`src/rtl/writeback_merge_unit_if.sv`:
```
// Bundle for the writeback merge unit: pipeline WB slot, late-result queue
// push side, decode hazard query, and the register file write port.
interface writeback_merge_unit_if #(
    parameter int DATA_W = 32,
    parameter int ADDR_W = 5,
    parameter int DEPTH  = 4
);
    localparam int CNT_W = $clog2(DEPTH) + 1;

    logic              pipe_valid;
    logic [ADDR_W-1:0] pipe_addr;
    logic              pipe_data_sel;
    logic [DATA_W-1:0] AO;
    logic [DATA_W-1:0] MO;
    logic [2:0]        load_ext;
    logic [1:0]        byte_off;
    logic              late_valid;
    logic [ADDR_W-1:0] late_addr;
    logic [DATA_W-1:0] late_data;
    logic              late_ready;
    logic [ADDR_W-1:0] query_rs;
    logic [ADDR_W-1:0] query_rt;
    logic              pending_hit;
    logic              pipe_stall;
    logic              GRF_write_enable;
    logic [ADDR_W-1:0] GRF_write_addr;
    logic [DATA_W-1:0] GRF_write_data;
    logic [CNT_W-1:0]  fifo_count;

    modport slave (
        input  pipe_valid, pipe_addr, pipe_data_sel, AO, MO, load_ext, byte_off,
        input  late_valid, late_addr, late_data, query_rs, query_rt,
        output late_ready, pending_hit, pipe_stall,
        output GRF_write_enable, GRF_write_addr, GRF_write_data, fifo_count
    );

    modport master (
        output pipe_valid, pipe_addr, pipe_data_sel, AO, MO, load_ext, byte_off,
        output late_valid, late_addr, late_data, query_rs, query_rt,
        input  late_ready, pending_hit, pipe_stall,
        input  GRF_write_enable, GRF_write_addr, GRF_write_data, fifo_count
    );
endinterface

```
`src/rtl/writeback_merge_unit.sv`:
```
// Merges the in-order WB slot with a FIFO of late multi-cycle results onto a
// single register file write port; the queue head is forced after MAX_WAIT.
module writeback_merge_unit #(
    parameter int DATA_W   = 32,
    parameter int ADDR_W   = 5,
    parameter int DEPTH    = 4,
    parameter int MAX_WAIT = 8
) (
    input  logic clk,
    input  logic reset,
    writeback_merge_unit_if.slave bus
);
    localparam int PTR_W  = $clog2(DEPTH);
    localparam int CNT_W  = PTR_W + 1;
    localparam int WAIT_W = $clog2(MAX_WAIT + 1);

    logic [ADDR_W-1:0] addr_mem_q [DEPTH];
    logic [ADDR_W-1:0] addr_mem_d [DEPTH];
    logic [DATA_W-1:0] data_mem_q [DEPTH];
    logic [DATA_W-1:0] data_mem_d [DEPTH];
    logic [PTR_W-1:0]  rd_ptr_q, rd_ptr_d, wr_ptr_q, wr_ptr_d, ent_off;
    logic [CNT_W-1:0]  count_q, count_d;
    logic [WAIT_W-1:0] wait_q, wait_d;

    logic [7:0]        ld_byte;
    logic [15:0]       ld_half;
    logic [DATA_W-1:0] mo_ext, cand_data;
    logic              cand, forced, q_nonempty, pipe_win, push, pop, hit;

    function automatic logic addr_hit(input logic [ADDR_W-1:0] a,
                                      input logic [ADDR_W-1:0] rs,
                                      input logic [ADDR_W-1:0] rt);
        return (a != '0) && ((a == rs) || (a == rt));
    endfunction

    always_comb begin
        ld_byte = bus.MO[8*bus.byte_off +: 8];
        ld_half = bus.MO[16*bus.byte_off[1] +: 16];
        case (bus.load_ext)
            3'b001:  mo_ext = {{(DATA_W-8){ld_byte[7]}}, ld_byte};
            3'b010:  mo_ext = {{(DATA_W-8){1'b0}}, ld_byte};
            3'b011:  mo_ext = {{(DATA_W-16){ld_half[15]}}, ld_half};
            3'b100:  mo_ext = {{(DATA_W-16){1'b0}}, ld_half};
            default: mo_ext = bus.MO;
        endcase
        cand_data = bus.pipe_data_sel ? mo_ext : bus.AO;
    end

    // Reset masks the queue so nothing queued is ever committed while it is being flushed.
    always_comb begin
        cand       = bus.pipe_valid && (bus.pipe_addr != '0);
        forced     = (wait_q == WAIT_W'(MAX_WAIT));
        q_nonempty = !reset && (count_q != '0);
        pipe_win   = cand && !forced;
        pop        = !pipe_win && q_nonempty;

        bus.late_ready = reset || (count_q != CNT_W'(DEPTH));
        push           = bus.late_valid && bus.late_ready && (bus.late_addr != '0);
        bus.pipe_stall = !reset && forced && cand;
        bus.fifo_count = count_q;

        bus.GRF_write_enable = pipe_win || pop;
        bus.GRF_write_addr   = '0;
        bus.GRF_write_data   = '0;
        if (pipe_win) begin
            bus.GRF_write_addr = bus.pipe_addr;
            bus.GRF_write_data = cand_data;
        end else if (pop) begin
            bus.GRF_write_addr = addr_mem_q[rd_ptr_q];
            bus.GRF_write_data = data_mem_q[rd_ptr_q];
        end
    end

    always_comb begin
        ent_off = '0;
        hit     = bus.late_valid && addr_hit(bus.late_addr, bus.query_rs, bus.query_rt);
        for (int i = 0; i < DEPTH; i++) begin
            ent_off = PTR_W'(i) - rd_ptr_q;
            if (({1'b0, ent_off} < count_q) && addr_hit(addr_mem_q[i], bus.query_rs, bus.query_rt))
                hit = 1'b1;
        end
        bus.pending_hit = !reset && hit;
    end

    always_comb begin
        addr_mem_d = addr_mem_q;
        data_mem_d = data_mem_q;
        wr_ptr_d   = wr_ptr_q;
        rd_ptr_d   = rd_ptr_q;
        if (push) begin
            addr_mem_d[wr_ptr_q] = bus.late_addr;
            data_mem_d[wr_ptr_q] = bus.late_data;
            wr_ptr_d             = wr_ptr_q + 1'b1;
        end
        if (pop)
            rd_ptr_d = rd_ptr_q + 1'b1;
        count_d = count_q + CNT_W'(push) - CNT_W'(pop);
        wait_d  = ((count_q != '0) && !pop) ? wait_q + 1'b1 : '0;
    end

    always_ff @(posedge clk) begin
        addr_mem_q <= addr_mem_d;
        data_mem_q <= data_mem_d;
        if (reset) begin
            rd_ptr_q <= '0;
            wr_ptr_q <= '0;
            count_q  <= '0;
            wait_q   <= '0;
        end else begin
            rd_ptr_q <= rd_ptr_d;
            wr_ptr_q <= wr_ptr_d;
            count_q  <= count_d;
            wait_q   <= wait_d;
        end
    end
endmodule

```
`src/flat_wrapper.sv`:
```
// flat-port wrapper written by rule: the top's interface ports become plain ports
module writeback_merge_unit_flat 
#(
    parameter int DATA_W   = 32,
    parameter int ADDR_W   = 5,
    parameter int DEPTH    = 4,
    parameter int MAX_WAIT = 8
)
  (clk, reset, bus_pipe_valid, bus_pipe_addr, bus_pipe_data_sel, bus_AO, bus_MO, bus_load_ext, bus_byte_off, bus_late_valid, bus_late_addr, bus_late_data, bus_query_rs, bus_query_rt, bus_late_ready, bus_pending_hit, bus_pipe_stall, bus_GRF_write_enable, bus_GRF_write_addr, bus_GRF_write_data, bus_fifo_count);
  writeback_merge_unit_if #(.DATA_W(DATA_W), .ADDR_W(ADDR_W), .DEPTH(DEPTH)) bus_i ();
  input  logic clk;
  input  logic reset;
  input wire logic [$bits(bus_i.pipe_valid)-1:0] bus_pipe_valid;
  input wire logic [$bits(bus_i.pipe_addr)-1:0] bus_pipe_addr;
  input wire logic [$bits(bus_i.pipe_data_sel)-1:0] bus_pipe_data_sel;
  input wire logic [$bits(bus_i.AO)-1:0] bus_AO;
  input wire logic [$bits(bus_i.MO)-1:0] bus_MO;
  input wire logic [$bits(bus_i.load_ext)-1:0] bus_load_ext;
  input wire logic [$bits(bus_i.byte_off)-1:0] bus_byte_off;
  input wire logic [$bits(bus_i.late_valid)-1:0] bus_late_valid;
  input wire logic [$bits(bus_i.late_addr)-1:0] bus_late_addr;
  input wire logic [$bits(bus_i.late_data)-1:0] bus_late_data;
  input wire logic [$bits(bus_i.query_rs)-1:0] bus_query_rs;
  input wire logic [$bits(bus_i.query_rt)-1:0] bus_query_rt;
  output wire logic [$bits(bus_i.late_ready)-1:0] bus_late_ready;
  output wire logic [$bits(bus_i.pending_hit)-1:0] bus_pending_hit;
  output wire logic [$bits(bus_i.pipe_stall)-1:0] bus_pipe_stall;
  output wire logic [$bits(bus_i.GRF_write_enable)-1:0] bus_GRF_write_enable;
  output wire logic [$bits(bus_i.GRF_write_addr)-1:0] bus_GRF_write_addr;
  output wire logic [$bits(bus_i.GRF_write_data)-1:0] bus_GRF_write_data;
  output wire logic [$bits(bus_i.fifo_count)-1:0] bus_fifo_count;
  assign bus_i.pipe_valid = bus_pipe_valid;
  assign bus_i.pipe_addr = bus_pipe_addr;
  assign bus_i.pipe_data_sel = bus_pipe_data_sel;
  assign bus_i.AO = bus_AO;
  assign bus_i.MO = bus_MO;
  assign bus_i.load_ext = bus_load_ext;
  assign bus_i.byte_off = bus_byte_off;
  assign bus_i.late_valid = bus_late_valid;
  assign bus_i.late_addr = bus_late_addr;
  assign bus_i.late_data = bus_late_data;
  assign bus_i.query_rs = bus_query_rs;
  assign bus_i.query_rt = bus_query_rt;
  assign bus_late_ready = bus_i.late_ready;
  assign bus_pending_hit = bus_i.pending_hit;
  assign bus_pipe_stall = bus_i.pipe_stall;
  assign bus_GRF_write_enable = bus_i.GRF_write_enable;
  assign bus_GRF_write_addr = bus_i.GRF_write_addr;
  assign bus_GRF_write_data = bus_i.GRF_write_data;
  assign bus_fifo_count = bus_i.fifo_count;
  writeback_merge_unit #(.DATA_W(DATA_W), .ADDR_W(ADDR_W), .DEPTH(DEPTH), .MAX_WAIT(MAX_WAIT)) u_core (.clk(clk), .reset(reset), .bus(bus_i));
endmodule
```
`config.mk`:
```
export PLATFORM = ihp-sg13g2
export DESIGN_NAME = writeback_merge_unit_flat
export DESIGN_NICKNAME = d
export VERILOG_FILES = /design/src/rtl/writeback_merge_unit_if.sv /design/src/rtl/writeback_merge_unit.sv /design/src/flat_wrapper.sv
export SDC_FILE = /design/constraint.sdc
export NUM_CORES = 1
export LEC_CHECK = 0
export ABC_AREA = 1
export BUFFER_PORTS_ARGS = -buffer_cell sg13g2_buf_2
export CAP_MARGIN = 30
export CORE_ASPECT_RATIO = 0.7
export CORE_MARGIN = 30
export CORE_UTILIZATION = 35
export CTS_CLUSTER_SIZE = 7
export DETAILED_ROUTE_END_ITERATION = 10
export PLACE_DENSITY = 0.61
export REMOVE_ABC_BUFFERS = 1
export SLEW_MARGIN = 10
export SYNTH_ARGS = -nofsm -noshare
export SYNTH_HDL_FRONTEND = slang
export SYNTH_SLANG_ARGS = --single-unit
```
`constraint.sdc`:
```
create_clock -name clk -period 2.5 [get_ports clk]
set_clock_uncertainty 0.1 [all_clocks]
set_input_delay 0.25 -clock clk [delete_from_list [all_inputs] [get_ports clk]]
set_output_delay 0.25 -clock clk [all_outputs]
set_load 0.1 [all_outputs]
```
`ihp-sg13g2_excerpts/config.mk`:
```
# Excerpt of ihp-sg13g2/config.mk
# A value set with ?= is a default, which the design's own settings replace.
export DONT_USE_CELLS += \
sg13g2_lgcp_1 \
sg13g2_sighold \
sg13g2_slgcp_1 \
sg13g2_dfrbp_2
export IO_PLACER_V ?= Metal2
export IO_PLACER_H ?= Metal3
export CORE_MARGIN ?= 17.5
export PLACE_DENSITY ?= 0.65
export MIN_ROUTING_LAYER    ?= Metal2
export MAX_ROUTING_LAYER    ?= Metal5
```
`ihp-sg13g2_excerpts/tech.lef`:
```
# Excerpt of ihp-sg13g2/lef/sg13g2_tech.lef
LAYER Metal1
  TYPE ROUTING ;
  DIRECTION HORIZONTAL ;
  PITCH 0.42 ;
  WIDTH 0.16 ;
END Metal1
LAYER Metal2
  TYPE ROUTING ;
  DIRECTION VERTICAL ;
  PITCH 0.48 ;
  WIDTH 0.20 ;
END Metal2
LAYER Metal3
  TYPE ROUTING ;
  DIRECTION HORIZONTAL ;
  PITCH 0.42 ;
  WIDTH 0.20 ;
END Metal3
LAYER Metal4
  TYPE ROUTING ;
  DIRECTION VERTICAL ;
  PITCH 0.48 ;
  WIDTH 0.20 ;
END Metal4
LAYER Metal5
  TYPE ROUTING ;
  DIRECTION HORIZONTAL ;
  PITCH 0.42 ;
  WIDTH 0.20 ;
END Metal5
# Excerpt of ihp-sg13g2/lef/sg13g2_stdcell.lef
SITE CoreSite
  CLASS CORE ;
  SIZE 0.48 BY 3.78 ;
END CoreSite
```
`ihp-sg13g2_excerpts/setRC.tcl`:
```
# Excerpt of ihp-sg13g2/setRC.tcl
# Resistance in kohm and capacitance in pF, per um of wire. Final timing uses extracted values instead.
set_layer_rc -layer Metal2 -resistance 2.53519E-03 -capacitance 1.69121E-04
set_layer_rc -layer Metal3 -resistance 1.54329E-03 -capacitance 1.82832E-04
set_layer_rc -layer Metal4 -resistance 6.31424E-04 -capacitance 1.66454E-04
set_layer_rc -layer Metal5 -resistance 6.84051E-04 -capacitance 8.57431E-05
set_wire_rc -signal -resistance 2.07259E-03 -capacitance 1.73072E-04
set_wire_rc -clock -resistance 2.48603E-03 -capacitance 1.44812E-04
```
`ihp-sg13g2_excerpts/cells.lib`:
```
/* An excerpt, not the whole library; the values are those that the flow read. It holds, for a
   selection of cell families, the type with the most total area after synthesis of the first run.
   It also covers part of the worst setup path after layout of the first run. Some of that path's
   arcs have their delay table, in full. Everything else is left out. */
/* ihp-sg13g2/lib/sg13g2_stdcell_typ_1p20V_25C.lib */
library (sg13g2_stdcell_typ_1p20V_25C) {
  delay_model : table_lookup;
  capacitive_load_unit (1,pf);
  leakage_power_unit : "1pW";
  time_unit : "1ns";
  voltage_unit : "1V";
  input_threshold_pct_fall : 50;
  input_threshold_pct_rise : 50;
  nom_temperature : 25;
  nom_voltage : 1.2;
  output_threshold_pct_fall : 50;
  output_threshold_pct_rise : 50;
  slew_lower_threshold_pct_fall : 20;
  slew_lower_threshold_pct_rise : 20;
  slew_upper_threshold_pct_fall : 80;
  slew_upper_threshold_pct_rise : 80;
  operating_conditions (sg13g2_stdcell_typ_1p20V_25C) {
    process : 1;
    temperature : 25;
    voltage : 1.2;
  }
  lu_table_template (TIMING_DELAY_7x7ds1) {
    variable_1 : input_net_transition;
    variable_2 : total_output_net_capacitance;
  }
  cell (sg13g2_a21oi_1) {
    area : 9.072;
    cell_leakage_power : 114.477;
    pin (Y) {
      direction : "output";
      function : "!((A1*A2)+B1)";
    }
    pin (A1) {
      direction : "input";
      capacitance : 0.00301392;
    }
    pin (A2) {
      direction : "input";
      capacitance : 0.00304949;
    }
    pin (B1) {
      direction : "input";
      capacitance : 0.00287829;
    }
  }
  cell (sg13g2_buf_1) {
    area : 7.2576;
    pin (X) {
      direction : "output";
      function : "A";
      timing () {
        related_pin : "A";
        timing_sense : positive_unate;
        timing_type : combinational;
        cell_rise (TIMING_DELAY_7x7ds1) {
          index_1 ("0.0186, 0.0966, 0.174, 0.3294, 0.6408, 1.263, 2.5074");
          index_2 ("0.001, 0.0234, 0.039, 0.0648, 0.108, 0.18, 0.3");
          values ( \
            "0.0497009, 0.115315, 0.158891, 0.230819, 0.350969, 0.551218, 0.884669", \
            "0.0829743, 0.149228, 0.192875, 0.26469, 0.385024, 0.585176, 0.91895", \
            "0.103788, 0.170779, 0.214343, 0.286279, 0.406452, 0.606907, 0.940268", \
            "0.132908, 0.202704, 0.246186, 0.317797, 0.437829, 0.63809, 0.971759", \
            "0.172056, 0.249008, 0.292117, 0.363637, 0.483223, 0.683356, 1.01661", \
            "0.224761, 0.315172, 0.358203, 0.429152, 0.5489, 0.747993, 1.08054", \
            "0.295565, 0.406667, 0.45348, 0.525325, 0.64542, 0.845755, 1.1786" \
          );
        }
      }
    }
    pin (A) {
      direction : "input";
      capacitance : 0.00226339;
    }
  }
  cell (sg13g2_dfrbpq_1) {
    area : 48.9888;
    cell_leakage_power : 510.516;
    pin (Q) {
      direction : "output";
      function : "IQ";
      timing () {
        related_pin : "CLK";
        timing_sense : non_unate;
        timing_type : rising_edge;
        cell_fall (TIMING_DELAY_7x7ds1) {
          index_1 ("0.0186, 0.0966, 0.174, 0.3294, 0.6408, 1.263, 2.5074");
          index_2 ("0.001, 0.0234, 0.039, 0.0648, 0.108, 0.18, 0.3");
          values ( \
            "0.154285, 0.209118, 0.243731, 0.300859, 0.396453, 0.555453, 0.820278", \
            "0.191894, 0.246853, 0.281603, 0.338701, 0.434144, 0.593605, 0.857955", \
            "0.217177, 0.272107, 0.306819, 0.363899, 0.459339, 0.618299, 0.883161", \
            "0.253708, 0.308658, 0.343414, 0.400468, 0.495945, 0.654813, 0.919667", \
            "0.304544, 0.359502, 0.394272, 0.451322, 0.546755, 0.705678, 0.97054", \
            "0.373717, 0.428682, 0.463415, 0.520528, 0.615938, 0.774976, 1.03977", \
            "0.460282, 0.51517, 0.549932, 0.607023, 0.702482, 0.861511, 1.12629" \
          );
        }
      }
    }
    pin (CLK) {
      direction : "input";
      capacitance : 0.00276968;
    }
    pin (D) {
      direction : "input";
      capacitance : 0.00141962;
    }
    pin (RESET_B) {
      direction : "input";
      capacitance : 0.00508666;
    }
    ff (IQ,IQN) {
      clear : "RESET_B'";
      clocked_on : "CLK";
      next_state : "D";
    }
  }
  cell (sg13g2_nand2b_1) {
    area : 9.072;
    pin (Y) {
      direction : "output";
      function : "!(!A_N*B)";
      timing () {
        related_pin : "A_N";
        timing_sense : positive_unate;
        timing_type : combinational;
        cell_fall (TIMING_DELAY_7x7ds1) {
          index_1 ("0.0186, 0.0966, 0.174, 0.3294, 0.6408, 1.263, 2.5074");
          index_2 ("0.001, 0.0234, 0.039, 0.0648, 0.108, 0.18, 0.3");
          values ( \
            "0.0626503, 0.158686, 0.222765, 0.32854, 0.505194, 0.799829, 1.29049", \
            "0.0948581, 0.191487, 0.25572, 0.361616, 0.538731, 0.83314, 1.32399", \
            "0.11484, 0.211766, 0.276001, 0.381948, 0.558875, 0.853438, 1.34449", \
            "0.142651, 0.240671, 0.305152, 0.411212, 0.588038, 0.882696, 1.37386", \
            "0.179495, 0.280579, 0.34457, 0.450354, 0.627321, 0.922105, 1.41301", \
            "0.224471, 0.333789, 0.397423, 0.502937, 0.67897, 0.973889, 1.46451", \
            "0.27708, 0.403655, 0.467955, 0.573956, 0.750569, 1.04411, 1.53455" \
          );
        }
      }
    }
    pin (A_N) {
      direction : "input";
      capacitance : 0.00224218;
    }
    pin (B) {
      direction : "input";
      capacitance : 0.00302537;
    }
  }
  cell (sg13g2_o21ai_1) {
    area : 9.072;
    cell_leakage_power : 126.64;
    pin (Y) {
      direction : "output";
      function : "!((A1+A2)*B1)";
    }
    pin (A1) {
      direction : "input";
      capacitance : 0.00337155;
    }
    pin (A2) {
      direction : "input";
      capacitance : 0.0033406;
    }
    pin (B1) {
      direction : "input";
      capacitance : 0.00320963;
    }
  }
}
```
; Word-level counts from Yosys, hierarchy flattened
; Cells that the tools add are included.
[totals]
ff_bits = 159
latchBits = 0
ram_bits = 0
romBits = 0
wordCells = 111
n_memories = 0
[classes]
add_sub_neg = 9
n_mul = 0
div = 0
magnitude_cmp = 7
eq_ne = 16
shift = 2
n_mux = 22
n_bitwise = 3
n_reduce_logical = 40
[op_table]
columns = cell, n
row1 = $mux 32, 6
row2 = $bwmux 128, 1
row3 = $pmux 32 s4, 1
row4 = $bmux 32 s2, 1
row5 = $demux 32 s2, 1
row6 = $eq 5x5->1, 10
row7 = $shiftx 32x6->16, 1
row8 = $shiftx 32x6->8, 1
row9 = $reduce_bool 5->1, 6
row10 = $mux 5, 5
row11 = $logic_and 1x1->1, 21
row12 = $bwmux 20, 1
row13 = $lt 2x3->1, 4
row14 = $bmux 5 s2, 1
row15 = $demux 5 s2, 1
row16 = $logic_or 1x1->1, 7
row17 = $eq 3x2->1 const B, 2
row18 = $ge 3x3->1 const B, 2
row19 = $not 2->3, 2
row20 = $add 2x1->2 const B, 2
row21 = $add 4x1->4 const B, 1
row22 = $eq 4x4->1 const B, 1
row23 = $logic_not 1->1, 4
row24 = $mux 1, 4
row25 = 11 further kinds, 13

; Depth between registers and ports, before layout
; Gate-level depths: netlist of the first run.
[logic_depth]
ltp_word = 9
ltp_mapped = 13
depth_no_buf = 12

; Worst setup path after synthesis of the first run
; No wires, ideal clock.
[synth_path]
path_kind = register to register
startpoint = register u_core.count_q[2] (netlist: u_core.bus.fifo_count[2])
endpoint = register u_core.data_mem_q[65] in the netlist's numbering
setup_ps = 126
t_arrival_ps = 1981
slack_ps = 292
stages_incl_launch_ff = 11
synth_period_minus_slack_ps = 2208
cell_sequence = dfrbpq_1 > buf_4 > nand3_1 > nor2b_2 > nand2_2 > inv_2 > nand2_2 > buf_16 > buf_16 > nand2_1 > o21ai_1
[synth_via]
elab_chain_cells = 4
[synth_lines]
columns = element, line
row1 = start: declaration, writeback_merge_unit.sv:22  ; logic [CNT_W-1:0] count_q, count_d;
row2 = start signal: assignment, writeback_merge_unit.sv:112  ; count_q <= count_d;
row3 = $ne 3x3->1, writeback_merge_unit.sv:57  ; bus.late_ready = reset || (count_q != CNT_W'(DEPTH));
row4 = $logic_or 1x1->1, writeback_merge_unit.sv:57
row5 = named net bus_late_ready, flat_wrapper.sv:25  ; output wire logic [$bits(bus_i.late_ready)-1:0] bus_late_ready;
row6 = $logic_and 1x1->1 (2 in series), writeback_merge_unit.sv:58  ; push = bus.late_valid && bus.late_ready && (bus.late_addr != '0);
row7 = end signal: assignment, writeback_merge_unit.sv:103  ; data_mem_q <= data_mem_d;
row8 = end: declaration, writeback_merge_unit.sv:19  ; logic [DATA_W-1:0] data_mem_q [DEPTH];
; The timed path passes the listed nets, and every way through them passes these cells.
; A chain may end at the register's enable or synchronous reset.

; Worst setup path after layout of the first run
[layout_path]
startpoint = register u_core.rd_ptr_q[0]
endpoint = output bus_GRF_write_data[26]
[layout_via]
elab_chain_cells = 6
[layout_lines]
columns = element, line
row1 = start: declaration, writeback_merge_unit.sv:21  ; logic [PTR_W-1:0] rd_ptr_q, rd_ptr_d, wr_ptr_q, wr_ptr_d, ent_off;
row2 = start signal: assignment, writeback_merge_unit.sv:110  ; rd_ptr_q <= rd_ptr_d;
row3 = $not 2->3 (not written as such), writeback_merge_unit.sv:70  ; bus.GRF_write_data = data_mem_q[rd_ptr_q];
row4 = $bmux 32 s2, writeback_merge_unit.sv:70
row5 = $mux 32 (not written as such) (2 in series), writeback_merge_unit.sv:70
row6 = $mux 32, writeback_merge_unit.sv:68  ; end else if (pop) begin
row7 = $mux 32, writeback_merge_unit.sv:65  ; if (pipe_win) begin
row8 = end: declaration, flat_wrapper.sv:30  ; output wire logic [$bits(bus_i.GRF_write_data)-1:0] bus_GRF_write_data;
; Every way passes these cells. The select of a mux whose other input is x is not followed.

; Cells and area after synthesis of the first run, for the excerpt's cell types
[synth_cell_usage]
columns = cell, n, area_um2
row1 = dfrbpq_1, 159, 7789.2
row2 = o21ai_1, 210, 1905.1
row3 = a21oi_1, 149, 1351.7
row4 = nand2b_1, 103, 934.4
row5 = buf_1, 51, 370.1
row6 = types not in the excerpt (27), 564, 5647.5
row7 = total, 1236, 17998.1

; Worst setup path after layout of the first run, arc by arc
; Extracted parasitics: loads include the wires, and delays are computed at the effective capacitance, not at the whole load.
[layout_launch]
path_kind = register to output
launch_clock_arrival_ns = 0.3728
[layout_arcs]
columns = cell, pins, edges, input_wire_delay_ns, input_slew_ns, load_pF, cell_delay_ns
row1 = dfrbpq_1, CLK -> Q, rise -> fall, 0.0000, 0.0286, 0.0451, 0.2616
row2 = inv_1, A -> Y, fall -> rise, 0.0009, 0.1429, 0.0428, 0.2062
row3 = buf_8, A -> X, rise -> rise, 0.0004, 0.1876, 0.0717, 0.1495
row4 = buf_1, A -> X, rise -> rise, 0.0010, 0.0531, 0.0408, 0.1785
row5 = buf_1, A -> X, rise -> rise, 0.0001, 0.1715, 0.0372, 0.2082
row6 = a21oi_1, A1 -> Y, rise -> fall, 0.0005, 0.1573, 0.0040, 0.0992
row7 = o21ai_1, B1 -> Y, fall -> rise, 0.0000, 0.0662, 0.0067, 0.0636
row8 = a21oi_1, A1 -> Y, rise -> fall, 0.0001, 0.1057, 0.0062, 0.0960
row9 = nand2b_1, A_N -> Y, fall -> fall, 0.0001, 0.0729, 0.0196, 0.1650
row10 = buf_16, A -> X, fall -> fall, 0.0002, 0.1272, 0.1044, 0.1281
[layout_path_end]
t_arrival_ns = 1.9337
required_time_ns = 2.1500
slack_ns = 0.2163

==> flow_summary_export.csv, run 1 <==
group,metric,value,unit
grt,grt_max_degree,17,
run_status,violations,"max-fanout violations",
detailed_routing,drcViolationCount,0,
pwr,p_leak,1916,nW
synthesis,syn_area,18000,sq um
clocking,cts_tree,"built",
clocking,clk_latency,370,ps
detailed_routing,ant_nets,0,
finish,n_antenna_cell,0,
clocking,root_buffer,"buf_8",
grt,track_usage,0.07439,
floorplanning,rows,50,
finish,final_net_count,1770,
detailed_routing,wl_metal3,22520,um
grt,grt_first_pass_wirelength,69130,um
setup_path,critPathArrivalTime,1930,ps
worst_hold_path,min_path_type,"input port to flip-flop",
setup_path,cp.required,2150,ps
finish,fin_cells,1643,
sta,tightest_slew,356.3,ps
sta,setup_viol,0,
placed_design,portBuffers,169,
synthesis,yosysUniqueCellTypes,32,
detailed_routing,drt_iter0_drc,494,
synthesis,syn_inst,1236,
clocking,cts-htree-levels,5,
floorplanning,die_h,249.7,um
finish,syn2layout_area_growth,25.79,%
grt,antenna_found_initial,0,
sta,max_freq,437.9,MHz
sta,slew_headroom,0.8579,
sta,rsz0062_at_grt,"no",
pwr,vdd_ir_drop_max,8.396,mV
placed_design,place_congestion,0.5436,
setup_path,crit_path_end,"bus_GRF_write_data[26]",
sta,finalCriticalPeriod,2284,ps
detailed_routing,vias,9237,
job,maxCapViolCount,0,
sta,holdWs,16.62,ps
pwr,power_density,491.7,nW/um^2
floorplanning,die-area,82670,sq um
worst_hold_path,hold_start,"bus_late_data[13]",
run_status,status,"finished with violations",
detailed_routing,wl,47490,um
sta,maxSlewViolCount,0,
setup_path,r2r_setup_slack,800,ps
setup_path,path_class,"flip-flop to output pin",
synthesis,synth_area_per_cell,14.56,sq um
detailed_routing,viasPerCell,5.622,
setup_path,startpoint,"u_core.rd_ptr_q[0]",
placed_design,dp.cells,1581,
clocking,path_clk_slew,30,ps
floorplanning,coreArea,51170,sq um
sta,tns,0,ps
clocking,cts_buffer_depth,3,
synthesis,ys_seq_area_frac,0.4328,
detailed_routing,dr_wl_metal4,1440,um
setup_path,reg2reg_to,"u_core.data_mem_q[43]",
grt,grt-ovfl-total,0,
clocking,cts_buffers,49,
sta,finalHoldViolations,0,
grt,grt_pass1_vias,9497,
sta,finalCritPeriodShare,0.9135,
floorplanning,fp.dieW,331.0,um
setup_path,r2r_cells,7,
floorplanning,start_util,0.3518,
synthesis,ys_warn_count,1,
finish,drive_gt1_frac,0.1656,
finish,final_core_util,0.4425,
setup_path,end_kind,"output pin",
synthesis,synth_ff_type,"dfrbpq_1",
placed_design,hpwl,38720,um
sta,drv_fanout,1,
setup_path,r2r_start,"u_core.bus.fifo_count[0]",
detailed_routing,metal2_length,23480,um
detailed_routing,first_pass_iters,5,
detailed_routing,wl_per_cell,28.91,um
floorplanning,ios,170,
setup_path,start_kind,"flip-flop",
clocking,cts_sinks,159,
synthesis,ys_seq_elements,159,
floorplanning,taps,0,
setup_path,path_max_fanout,8,
## registers in the layout, summed over array words and instances (netlist names)
| signal | flops |
|---|---|
| u_core.bus.fifo_count | 3 |
| u_core.addr_mem_q | 20 |
| u_core.wr_ptr_q | 2 |
| u_core.wait_q | 4 |
| u_core.data_mem_q | 128 |
| u_core.rd_ptr_q | 2 |
## layout by cell type, fill, tap and decap left out, drive strengths merged, types with 12 or more instances in the layout
cell type	synthesis	final
a21oi	161	161
a22oi	20	20
buf	112	351
dfrbpq	159	159
inv	102	103
mux2	12	12
nand2	160	160
nand2b	103	103
nand3	46	46
nor2	59	59
nor2b	13	13
o21ai	210	210
tiehi	1	159
xnor2	23	23
xor2	15	15
## stage by stage
step / worst slack (ps) / instance area (sq um) / total power [mW]
floorplan: -745.3 / 17540 / 7.195
global placement: 329.7 / 20950 / 8.264
detailed placement: 319.7 / 20950 / 8.343
CTS: 105.9 / 22590 / 11.16
global route: 46.60 / 22640 / 11.64
finish: 216.3 / 22640 / 11.13
## metal layers
metal / up-vias / part of all wire / track usage
Metal1: 4881 / - / -
Metal2: 4131 / 0.49 / 0.1690
Metal3: 218 / 0.47 / 0.1307
Metal4: 7 / 0.030 / 0.001449
Metal5: - / 0.0010 / 0
## synth_stat cells (12+ instances only)
cell | count | area (sq um)
buf_8 | 28 | 660.4
buf_2 | 22 | 199.6
dfrbpq_1 | 159 | 7789
xnor2_1 | 23 | 333.8
a21oi_2 | 12 | 174.2
nand2_1 | 149 | 1081
a21oi_1 | 149 | 1352
o21ai_1 | 210 | 1905
inv_1 | 94 | 511.7
a22oi_1 | 20 | 217.0
xor2_1 | 15 | 217.7
nand3_1 | 46 | 417.3
mux2_1 | 12 | 217.7
buf_1 | 51 | 370.1
nor2_1 | 48 | 348.4
nand2b_1 | 103 | 934.4
## kinds of logic after synthesis
family,after synthesis,synth area share
and+or+nand+nor,407,0.1894
other,1,0.0004032
DFF,159,0.4328
xor gates and xnor gates,38,0.03065
muxes,12,0.01210
buffers and inverters,214,0.1213
AOI/OAI and AO/OA,405,0.2134
## worst max-delay path: stages, from the launching register on
cell	delay [ps]
dfrbpq_1	260
inv_1	210
buf_8	150
buf_1	180
buf_1	210
a21oi_1	100
o21ai_1	60
a21oi_1	100
nand2b_1	160
buf_16	130
## where the power goes
| part | internal (mW) | switching, mW |
|---|---|---|
| combinational | 1.25 | 1.75 |
| sequential | 4.87 | 0.487 |
| clock | 1.90 | 0.880 |
| total | 8.01 | 3.12 |
## worst min-delay path by stage
stage | end | cells after the start
final | u_core.data_mem_q[13] | 3
after global routing | u_core.data_mem_q[18] | 3
after floorplan | u_core.wait_q[0] | 1
after CTS | u_core.data_mem_q[25] | 3
after detailed placement | u_core.wait_q[0] | 1
after global placement | u_core.wait_q[0] | 1
## cell type report
type | instances | area, sq um
fillers | 3218 | 28530
clock buffers | 49 | 1504
inverters | 102 | 577.0
tie cells | 159 | 1154
clock inverters | 1 | 5.443
repair buffers | 311 | 3591
multi-input cells | 862 | 8020
flip-flops and latches | 159 | 7789
## repair_timing
item | in CTS | in global routing
endpoints found under the setup margin | 0 | 10
hold endpoints to repair | 14 | 1
setup buffers | 0 | 3
resized for setup | 0 | 0
hold buffers | 8 | 1
(Power assumes the default switching activity.)
==> run 2: changes to the inputs <==
- CORE_UTILIZATION: 35 -> 63
- PLACE_DENSITY: 0.61 -> 0.95
==> run 2 against run 1 <==
  * The run still ends with max-fanout violations unresolved
  * Largest power group unchanged
  * Worst setup slack got worse by 25 ps
  * Sequential cell count unchanged
  * Register-to-register slack got worse by 60 ps
  * Critical path type unchanged
  * Largest cell class unchanged
  * Highest routed layer unchanged
  * Sequential power about the same
  * Utilization increased by 34 points
==> flow_summary_export.csv, run 2 (synthesis gave the netlist of run 1 again) <==
group,metric,value,unit
finish,final_cell_mix,"o21ai_1 (210), buf_2 (171), dfrbpq_1 (159), tiehi (159)",
placed_design,portBuffers,169,
clocking,hold_buffers,10,
worst_hold_path,hold_depth,3,
setup_path,critPathArrivalTime,1960,ps
sta,drv_fanout,1,
grt,grt-ovfl-total,0,
clocking,cts_buffer_depth,3,
detailed_routing,ant_nets,0,
sta,maxSlewViolCount,0,
sta,finalHoldViolations,0,
finish,fin_area,21970,sq um
clocking,cts_buffers,49,
sta,setup_viol,0,
placed_design,place_area,20300,sq um
clocking,ctsResizeCount,0,
clocking,clk_latency,370,ps
sta,finalCriticalPeriod,2309,ps
finish,layout_commonest_cell,"o21ai_1",
run_status,status,"finished with violations",
floorplanning,rows,37,
grt,grt_first_pass_wirelength,66790,um
placed_design,place_congestion,0.5586,
grt,antenna_found_initial,0,
pwr,finalPower,11.00,mW
detailed_routing,wl,44860,um
setup_path,path_class,"flip-flop to output pin",
grt,grt_max_degree,17,
finish,largest_register_ffs,128,
detailed_routing,first_pass_iters,5,
run_status,violations,"max-fanout violations",
detailed_routing,viasPerCell,6.140,
pwr,power_density,500.7,nW/um^2
setup_path,r2r_cells,7,
clocking,cts_sinks,159,
finish,n_antenna_cell,0,
finish,fillers,1198,
worst_hold_path,min_path_type,"input port to flip-flop",
detailed_routing,vias,10020,
job,maxCapViolCount,0,
clocking,cts_tree,"built",
floorplanning,fp.dieW,262.0,um
sta,holdWs,18.96,ps
grt,track_usage,0.1093,
floorplanning,ios,170,
clocking,cts-htree-levels,5,
setup_path,end_kind,"output pin",
setup_path,cp.required,2150,ps
clocking,root_buffer,"buf_8",
pwr,p_leak,557.2,nW
sta,slew_headroom,0.8428,
detailed_routing,drt_iter0_drc,826,
grt,grt_pass1_vias,9544,
sta,tightest_slew,394.1,ps
floorplanning,die_h,201.4,um
floorplanning,start_util,0.6384,
detailed_routing,wl_per_cell,27.49,um
floorplanning,coreArea,28200,sq um
sta,rsz0062_at_grt,"no",
sta,finalCritPeriodShare,0.9234,
floorplanning,die-area,52780,sq um
finish,drive_gt1_frac,0.1673,
setup_path,path_max_fanout,8,
floorplanning,taps,0,
sta,max_freq,433.2,MHz
placed_design,hpwl,35510,um
detailed_routing,drcViolationCount,0,
clocking,path_clk_slew,30,ps
clocking,post-cts-setup-buffers,0,
finish,regMostFlops,"u_core.data_mem_q",
finish,syn2layout_area_growth,22.07,%
pwr,vdd_ir_drop_max,14.83,mV
setup_path,start_kind,"flip-flop",
finish,final_net_count,1759,
finish,reg.largest.list,"u_core.data_mem_q x128, u_core.addr_mem_q x20, u_core.wait_q x4",
==> run 2: area by class of cell <==
cell class | instances | area [sq um] | area share
inverter | 102 | 577.0 | 0.02626
clock inverter | 1 | 5.443 | 0.0002477
sequential | 159 | 7789 | 0.3545
timing repair buffer | 300 | 2921 | 0.1330
multi-input combinational | 862 | 8020 | 0.3650
clock buffer | 49 | 1504 | 0.06846
tie | 159 | 1154 | 0.05252
==> run 2: stage by stage <==
| stage | worst slack [ps] | TNS (ps) | util | std cells |
|---|---|---|---|---|
| final | 191.5 | 0 | 0.7792 | 1632 |
| after global routing | 46.73 | 0 | 0.7792 | 1632 |
| after CTS | 224.5 | 0 | 0.7792 | 1632 |
| after detailed placement | 334.2 | 0 | 0.7199 | 1572 |
| after global placement | 437.7 | 0 | 0.7199 | 1572 |
| after floorplan | -745.3 | -72410 | - | 1282 |
==> run 2: worst paths after layout <==
check | startpoint | end | slack (ps)
worst max register to register | u_core.bus.fifo_count[1] | u_core.data_mem_q[103] | 740
worst min-delay path | bus_late_data[12] | u_core.data_mem_q[12] | 20
worst min register to register | u_core.wait_q[0] | u_core.wait_q[0] | 180
worst max-delay path | u_core.wait_q[0] | bus_GRF_write_data[10] | 190
==> run 2: routing by layer <==
metal | part of all wire | track usage | vias up | routed length, um
Metal1 | - | - | 4863 | -
Metal2 | 0.50 | 0.2816 | 4559 | 22620
Metal3 | 0.42 | 0.1659 | 587 | 18830
Metal4 | 0.073 | 0.003346 | 11 | 3286
Metal5 | 0.0028 | 0.0007773 | - | 124
==> run 2: power by group <==
group	switching, mW	total [mW]	internal [mW]
registers	0.511	5.38	4.87
logic	1.77	2.86	1.09
clock network	0.866	2.76	1.90
total	3.15	11.0	7.85
==> run 2: critical path, cell delays in order, from the launching register on <==
cell and delay, ps:
dfrbpq_1 180, nor2_1 100, nand2_1 110, nand3_1 90
buf_2 150, buf_2 170, buf_1 180, buf_1 190
a21oi_1 70, o21ai_1 60, nand2b_1 80, buf_2 210
